## config.mk

```make
export PLATFORM = ihp-sg13g2
export DESIGN_NAME = io_led_pwm
export DESIGN_NICKNAME = d
export VERILOG_FILES = /design/src/rtl/io_led_pkg.sv /design/src/rtl/led_pwm_ch.sv /design/src/rtl/io_led_pwm.sv
export SDC_FILE = /design/constraint.sdc
export NUM_CORES = 1
export LEC_CHECK = 0
export BUFFER_PORTS_ARGS = -buffer_cell sg13g2_buf_2
export CORE_MARGIN = 20
export CORE_UTILIZATION = 30
export CTS_CLUSTER_SIZE = 5
export DETAILED_ROUTE_END_ITERATION = 6
export HOLD_SLACK_MARGIN = 0.1
export PLACE_DENSITY_LB_ADDON = 0.08
export SLEW_MARGIN = 20
export SYNTH_ARGS = -nofsm -noshare
export SYNTH_HDL_FRONTEND = slang
export SYNTH_SLANG_ARGS = --single-unit
```

## constraint.sdc

```tcl
create_clock -name clk -period 1.95 [get_ports clk]
set_input_delay 0.195 -clock clk [delete_from_list [all_inputs] [get_ports clk]]
set_output_delay 0.195 -clock clk [all_outputs]
set_load 0.05 [all_outputs]
```

## src/rtl/io_led_pkg.sv

```systemverilog
// Shared register map and CTRL bit positions for the io_led_pwm LED block.
package io_led_pkg;

    // Word offsets from BASE_ADR
    localparam logic [13:0] OFS_LED_VAL  = 14'd0;
    localparam logic [13:0] OFS_CTRL     = 14'd1;
    localparam logic [13:0] OFS_PRESC    = 14'd2;
    localparam logic [13:0] OFS_BLINK_HP = 14'd3;
    localparam logic [13:0] OFS_DUTY0    = 14'd4;

    // CTRL register bits
    localparam int unsigned CTRL_PWM_ON   = 0;
    localparam int unsigned CTRL_BLINK_ON = 1;

endpackage

```

## src/rtl/led_pwm_ch.sv

```systemverilog
// One LED channel: DUTY register, period-aligned duty shadow, PWM compare
// and registered output.
module led_pwm_ch #(
    parameter int unsigned PWM_BITS = 8
) (
    input  logic                clk,
    input  logic                rst,
    input  logic                duty_we,
    input  logic [PWM_BITS-1:0] wdata,
    input  logic                load_sh,
    input  logic                pwm_on,
    input  logic [PWM_BITS-1:0] pwm_cnt,
    input  logic                led_en,
    output logic [PWM_BITS-1:0] duty,
    output logic                led
);

    logic [PWM_BITS-1:0] duty_sh;
    logic                on;

    // Software-visible DUTY register
    always_ff @(posedge clk or posedge rst) begin
        if (rst)          duty <= '0;
        else if (duty_we) duty <= wdata;
    end

    // Shadow only follows DUTY at period boundaries so a period never mixes two duties
    always_ff @(posedge clk or posedge rst) begin
        if (rst)          duty_sh <= '0;
        else if (load_sh) duty_sh <= duty;
    end

    // All-ones duty means fully on, so it cannot rely on the strict compare
    always_comb begin
        on = led_en;
        if (pwm_on) on = led_en & ((duty_sh == '1) | (pwm_cnt < duty_sh));
    end

    // Registered LED drive
    always_ff @(posedge clk or posedge rst) begin
        if (rst) led <= 1'b0;
        else     led <= on;
    end

endmodule

```

## src/rtl/io_led_pwm.sv

```systemverilog
// Multi-channel LED block on the DMA IO bus: register decode, read chain mux,
// prescaler, PWM counter and optional blink.
// Blink logic is present only when IO_LED_PWM_BLINK_EN is defined; otherwise
// CTRL bit1 and BLINK_HP read as zero and ignore writes.
module io_led_pwm
    import io_led_pkg::*;
#(
    parameter int unsigned NCH      = 3,
    parameter int unsigned PWM_BITS = 8,
    parameter logic [13:0] BASE_ADR = 14'h3F80
) (
    input  logic                clk,
    input  logic                rst,
    input  logic                dma_io_we,
    input  logic [15:2]         dma_io_wadr,
    input  logic [15:0]         dma_io_wdata,
    input  logic [15:2]         dma_io_radr,
    input  logic [15:0]         dma_io_rdata_in,
    output logic [15:0]         dma_io_rdata,
    output logic [NCH-1:0]      led_out
);

    localparam logic [13:0] NREG = OFS_DUTY0 + 14'(NCH);

    logic [13:0]         wofs, rofs;
    logic                wr, rhit;
    logic                wr_led, wr_ctrl, wr_presc;
    logic [NCH-1:0]      led_val;
    logic                pwm_on;
    logic [15:0]         presc, psc_cnt;
    logic [PWM_BITS-1:0] pwm_cnt;
    logic                tick, period_end, pwm_start, load_sh;
    logic                blink_gate;
    logic [15:0]         ctrl_rd, bhp_rd;
    logic [PWM_BITS-1:0] duty [NCH];

    assign wofs     = dma_io_wadr - BASE_ADR;
    assign rofs     = dma_io_radr - BASE_ADR;
    assign wr       = dma_io_we && (dma_io_wadr >= BASE_ADR) && (wofs < NREG);
    assign rhit     = (dma_io_radr >= BASE_ADR) && (rofs < NREG);
    assign wr_led   = wr && (wofs == OFS_LED_VAL);
    assign wr_ctrl  = wr && (wofs == OFS_CTRL);
    assign wr_presc = wr && (wofs == OFS_PRESC);

    assign pwm_start  = wr_ctrl & dma_io_wdata[CTRL_PWM_ON] & ~pwm_on;
    assign tick       = (psc_cnt == presc);
    assign period_end = tick & (pwm_cnt == '1);
    assign load_sh    = period_end | ~pwm_on;

    // LED_VAL, CTRL.PWM_ON and PRESC registers
    always_ff @(posedge clk or posedge rst) begin
        if (rst) begin
            led_val <= '0;
            pwm_on  <= 1'b0;
            presc   <= '0;
        end else begin
            if (wr_led)   led_val <= dma_io_wdata[NCH-1:0];
            if (wr_ctrl)  pwm_on  <= dma_io_wdata[CTRL_PWM_ON];
            if (wr_presc) presc   <= dma_io_wdata;
        end
    end

    // Prescaler: register writes restart the count ahead of the tick wrap
    always_ff @(posedge clk or posedge rst) begin
        if (rst)                        psc_cnt <= '0;
        else if (wr_presc || pwm_start) psc_cnt <= '0;
        else if (tick)                  psc_cnt <= '0;
        else                            psc_cnt <= psc_cnt + 16'd1;
    end

    // PWM counter; enabling PWM starts a fresh period
    always_ff @(posedge clk or posedge rst) begin
        if (rst)            pwm_cnt <= '0;
        else if (pwm_start) pwm_cnt <= '0;
        else if (tick)      pwm_cnt <= pwm_cnt + PWM_BITS'(1);
    end

`ifdef IO_LED_PWM_BLINK_EN
    logic        blink_on, phase, blk_ev, blink_start, wr_bhp;
    logic [15:0] blink_hp, blk_cnt;

    assign wr_bhp      = wr && (wofs == OFS_BLINK_HP);
    assign blink_start = wr_ctrl & dma_io_wdata[CTRL_BLINK_ON] & ~blink_on;
    assign blk_ev      = pwm_on ? period_end : tick;

    // CTRL.BLINK_ON and BLINK_HP registers
    always_ff @(posedge clk or posedge rst) begin
        if (rst) begin
            blink_on <= 1'b0;
            blink_hp <= '0;
        end else begin
            if (wr_ctrl) blink_on <= dma_io_wdata[CTRL_BLINK_ON];
            if (wr_bhp)  blink_hp <= dma_io_wdata;
        end
    end

    // Half-period counter; enabling blink starts in the lit phase
    always_ff @(posedge clk or posedge rst) begin
        if (rst) begin
            blk_cnt <= '0;
            phase   <= 1'b0;
        end else if (blink_start) begin
            blk_cnt <= '0;
            phase   <= 1'b1;
        end else if (wr_bhp) begin
            blk_cnt <= '0;
        end else if (blk_ev) begin
            if (blk_cnt == blink_hp) begin
                blk_cnt <= '0;
                phase   <= ~phase;
            end else begin
                blk_cnt <= blk_cnt + 16'd1;
            end
        end
    end

    assign blink_gate = ~blink_on | phase;
    assign ctrl_rd    = {14'd0, blink_on, pwm_on};
    assign bhp_rd     = blink_hp;
`else
    assign blink_gate = 1'b1;
    assign ctrl_rd    = {15'd0, pwm_on};
    assign bhp_rd     = '0;
`endif

    for (genvar n = 0; n < NCH; n++) begin : g_ch
        led_pwm_ch #(.PWM_BITS(PWM_BITS)) u_ch (
            .clk     (clk),
            .rst     (rst),
            .duty_we (wr && (wofs == OFS_DUTY0 + 14'(n))),
            .wdata   (dma_io_wdata[PWM_BITS-1:0]),
            .load_sh (load_sh),
            .pwm_on  (pwm_on),
            .pwm_cnt (pwm_cnt),
            .led_en  (led_val[n] & blink_gate),
            .duty    (duty[n]),
            .led     (led_out[n])
        );
    end

    // Read chain: own registers on hit, upstream data otherwise
    always_comb begin
        dma_io_rdata = dma_io_rdata_in;
        if (rhit) begin
            dma_io_rdata = '0;
            case (rofs)
                OFS_LED_VAL:  dma_io_rdata[NCH-1:0] = led_val;
                OFS_CTRL:     dma_io_rdata = ctrl_rd;
                OFS_PRESC:    dma_io_rdata = presc;
                OFS_BLINK_HP: dma_io_rdata = bhp_rd;
                default: begin
                    for (int unsigned i = 0; i < NCH; i++) begin
                        if (rofs == OFS_DUTY0 + 14'(i)) dma_io_rdata[PWM_BITS-1:0] = duty[i];
                    end
                end
            endcase
        end
    end

endmodule

```

==> impl_metrics.py <==
metrics = {
    "routing": {
        "viasPerCell": 6.39,
        "drcViolationCount": 0,
        "routed-wl-metal3_mm": 10.6,
        "wl_mm": 23.1,
        "first_pass_iters": 4,
        "wl_per_cell_um": 32.7,
        "drt_iter0_markers": 219,
        "ant_nets": 0,
        "wl_metal2_mm": 12.1,
        "route.vias.total": 4512,
        "wl_metal4_um": 469,
    },
    "grt": {
        "grt-ovfl-total": 0,
        "grt_pass1_wl_mm": 35.0,
        "grt_pass1_vias": 4745,
        "metal4_usage_pct": 0,
        "grt_start_max_net_pins": 17,
        "antenna_found_initial": 0,
        "gr-usage-metal2_pct": 16.0,
        "grtUsageTotal_pct": 6.52,
        "busiest_layer": "Metal2",
        "grt_util_metal3_pct": 10.6,
    },
    "logic_synthesis": {
        "yosys.area_share.simple_pct": 22.3,
        "synth_compound_area_share_pct": 8.55,
        "yosys.area.top_type": "dfrbpq_1",
        "muxShareOfSynthArea_pct": 10.7,
        "synth_seq_cells": 95,
        "synth_warnings": 1,
        "synth.distinct_cells": 30,
        "synth_comb_area_leader": "simple AND/OR/NAND/NOR gates",
        "yosysTopAreaCellShare_pct": 47.4,
        "synth_xor_area_share_pct": 5.77,
        "syn_avg_cell_area_sq_um": 16.6,
        "syn_inst": 590,
        "yosysSeqAreaShare_pct": 47.4,
        "synthTopCellsByArea": "dfrbpq_1, mux2_1, nand3_1",
        "synth_nets": 653,
        "synth_area_sq_um": 9810,
    },
    "critical_path": {
        "regToRegSetupSlack_ns": 0.42,
        "crit_chain": "buf_2, nand4_1, nor4_1, nand3_1, buf_1, buf_1, a22oi_1, inv_1, buf_2",
        "critPathLaunchType": "input port",
        "slowest_delay_ns": 0.33,
        "cp_max_fo": 7,
        "r2r_end": "g_ch[2].u_ch.duty_sh[4]",
        "arrival_ns": 1.53,
        "reg2regPathDepth": 9,
        "crit_path_top_delay_cell": "nor4_1",
        "cp-end-kind": "output pin",
        "worstPathRequired_ns": 1.75,
        "r2r-start": "psc_cnt[4]",
        "path_class": "in2out",
    },
    "sta": {
        "worstMarginPinSlew_ns": 0.355,
        "fin_crit_sh_pct": 88.6,
        "timing.hold.ws_ns": 0.122,
        "maxSlewHeadroom_pct": 85.8,
        "finalMaxSlewViolations": 0,
        "rsz0062_at_grt": "no",
        "finalHoldViolCount": 0,
        "fin_skew_ns": 0.00441,
        "fin_tns_setup_ns": 0,
        "setup_viol": 0,
        "drv_fanout": 1,
        "fin_crit_ns": 1.73,
        "fmax_mhz": 579,
    },
    "cts": {
        "clk_path_buf_depth": 2,
        "cts.sinks": 95,
        "cts-root-buf": "buf_8",
        "cts_tree": "built",
        "cts_buffers": 17,
        "clk_pin_slew_ns": 0.03,
        "post_cts_resized": 0,
        "clk_latency_ns": 0.30,
        "h-tree-depth": 4,
    },
    "pwr": {
        "pwr_density_cell_nw_per_um2": 447,
        "power.static_leakage_nw": 1350,
        "vdd_ir_drop_max_uv": 9190,
    },
    "placed_design": {
        "dp_hpwl_mm": 18.4,
        "gp_congestion": 0.581,
        "port_buffers": 81,
    },
    "finish": {
        "antenna_cells": 0,
        "nets": 770,
        "syn_to_final_growth_pct": 16.8,
        "drive_above_1_share_pct": 15.0,
    },
    "worst_hold_path": {
        "min_delay_worst_endpoint": "g_ch[1].u_ch.duty[6]",
        "hold_start": "dma_io_wdata[6]",
        "hold_path.class": "in2reg",
        "hold_depth": 2,
    },
    "floorplanning": {
        "fp.dieArea_sq_um": 48800,
        "core_area_sq_um": 32100,
        "die_h_um": 221,
        "num_rows": 47,
        "nWellTaps": 0,
        "die_x_um": 221,
        "design.portCount": 82,
        "start_util_pct": 30.6,
    },
    "run": {
        "maxCapViolations": 0,
    },
    "outcome": {
        "violations": "max-fanout violations",
        "status": "complete, but fails checks",
    },
}
[Yosys cell counts]
cell type and count:
inv_1 23, nor2b_1 17, nor3_1 7, a21o_1 1, or3_1 2, buf_8 2
or2_1 22, dfrbpq_1 95, nor4_1 3, nand2_1 62, nand2b_1 12, buf_1 33
nor3_2 1, nand3_1 50, a21oi_1 16, mux2_1 58, buf_2 5, and2_1 8
o21ai_1 18, or4_1 1, nor4_2 1, nor2_1 41, xnor2_1 28, a221oi_1 5
nand4_1 14, xor2_1 11, and4_1 4, buf_4 4, a22oi_1 41, and3_1 5
[layout by cell type, fill, tap and decap left out, drive strengths merged, types with 11 or more instances in the layout]
master / count
nor2: 41
o21ai: 18
a21oi: 16
nand3: 50
nand2b: 12
or2: 22
mux2: 58
xor2: 11
a22oi: 41
nand2: 62
inv: 24
nor2b: 17
dfrbpq: 95
nand4: 14
buf: 150
xnor2: 28
[metal layers]
layer	vias up	share of wire, %
Metal3	59	46
Metal4	0	2.0
Metal2	2105	52
Metal1	2348	-
Metal5	-	0
[where the power goes]
group	switching, mW	internal [mW]	total, mW
logic	0.269	0.208	0.477
registers	0.0689	2.74	2.81
clock network	0.607	1.23	1.84
total	0.945	4.18	5.12
[flip-flops by register name, summed over array words and instances (netlist names)]
name / cells
g_ch.u_ch.led: 3
presc: 16
g_ch.u_ch.duty: 24
pwm_on: 1
pwm_cnt: 8
psc_cnt: 16
g_ch.u_ch.duty_sh: 24
led_val: 3
[cells by family after synthesis]
kind of cell	after synthesis
compound gates	81
xor+xnor	39
buf+inv	67
flops	95
mux	58
simple gates	250
[timing repair]
item | in CTS | in global routing
hold buffers | 9 | 0
setup buffers | 0 | 0
hold endpoints to repair | 10 | 0
[worst max path at each step]
stage                               from          endpoint  slack [ns]  cells past startpoint
after detailed placement  dma_io_radr[9]  dma_io_rdata[12]        0.23                      9
after global routing      dma_io_radr[9]  dma_io_rdata[12]        0.07                      9
after global placement    dma_io_radr[9]  dma_io_rdata[12]        0.25                      9
after CTS                 dma_io_radr[9]  dma_io_rdata[12]        0.22                      9
after floorplan           dma_io_radr[9]  dma_io_rdata[10]        0.45                      8
final                     dma_io_radr[9]  dma_io_rdata[10]        0.22                      9
[worst max-delay path, delay by kind of cell]
kind | cells | cell delay, ns
AOI/OAI and AO/OA | 1 | 0.11
buffers and inverters | 5 | 0.61
and+or+nand+nor | 3 | 0.62
[metrics by stage]
stage / power (mW) / util, % / worst slack (ns) / instances / cell area (sq um)
6_report: 5.12 / 35.7 / 0.222 / 706 / 11500
5_1_grt: 5.29 / 35.7 / 0.0681 / 706 / 11500
4_1_cts: 5.15 / 35.7 / 0.223 / 706 / 11500
3_5_place_dp: 3.30 / 32.9 / 0.228 / 679 / 10600
3_3_place_gp: 3.30 / 32.9 / 0.247 / 679 / 10600
2_1_floorplan: 3.14 / - / 0.454 / 590 / 9810
[area by class of cell]
class	count	area [sq um]
Multi-Input combinational cell	428	4640
Timing Repair Buffer	142	1280
Clock inverter	1	5.44
Clock buffer	17	749
Sequential cell	95	4650
Fill cell	2053	20600
Inverter	23	127
(Power assumes the default switching activity.)
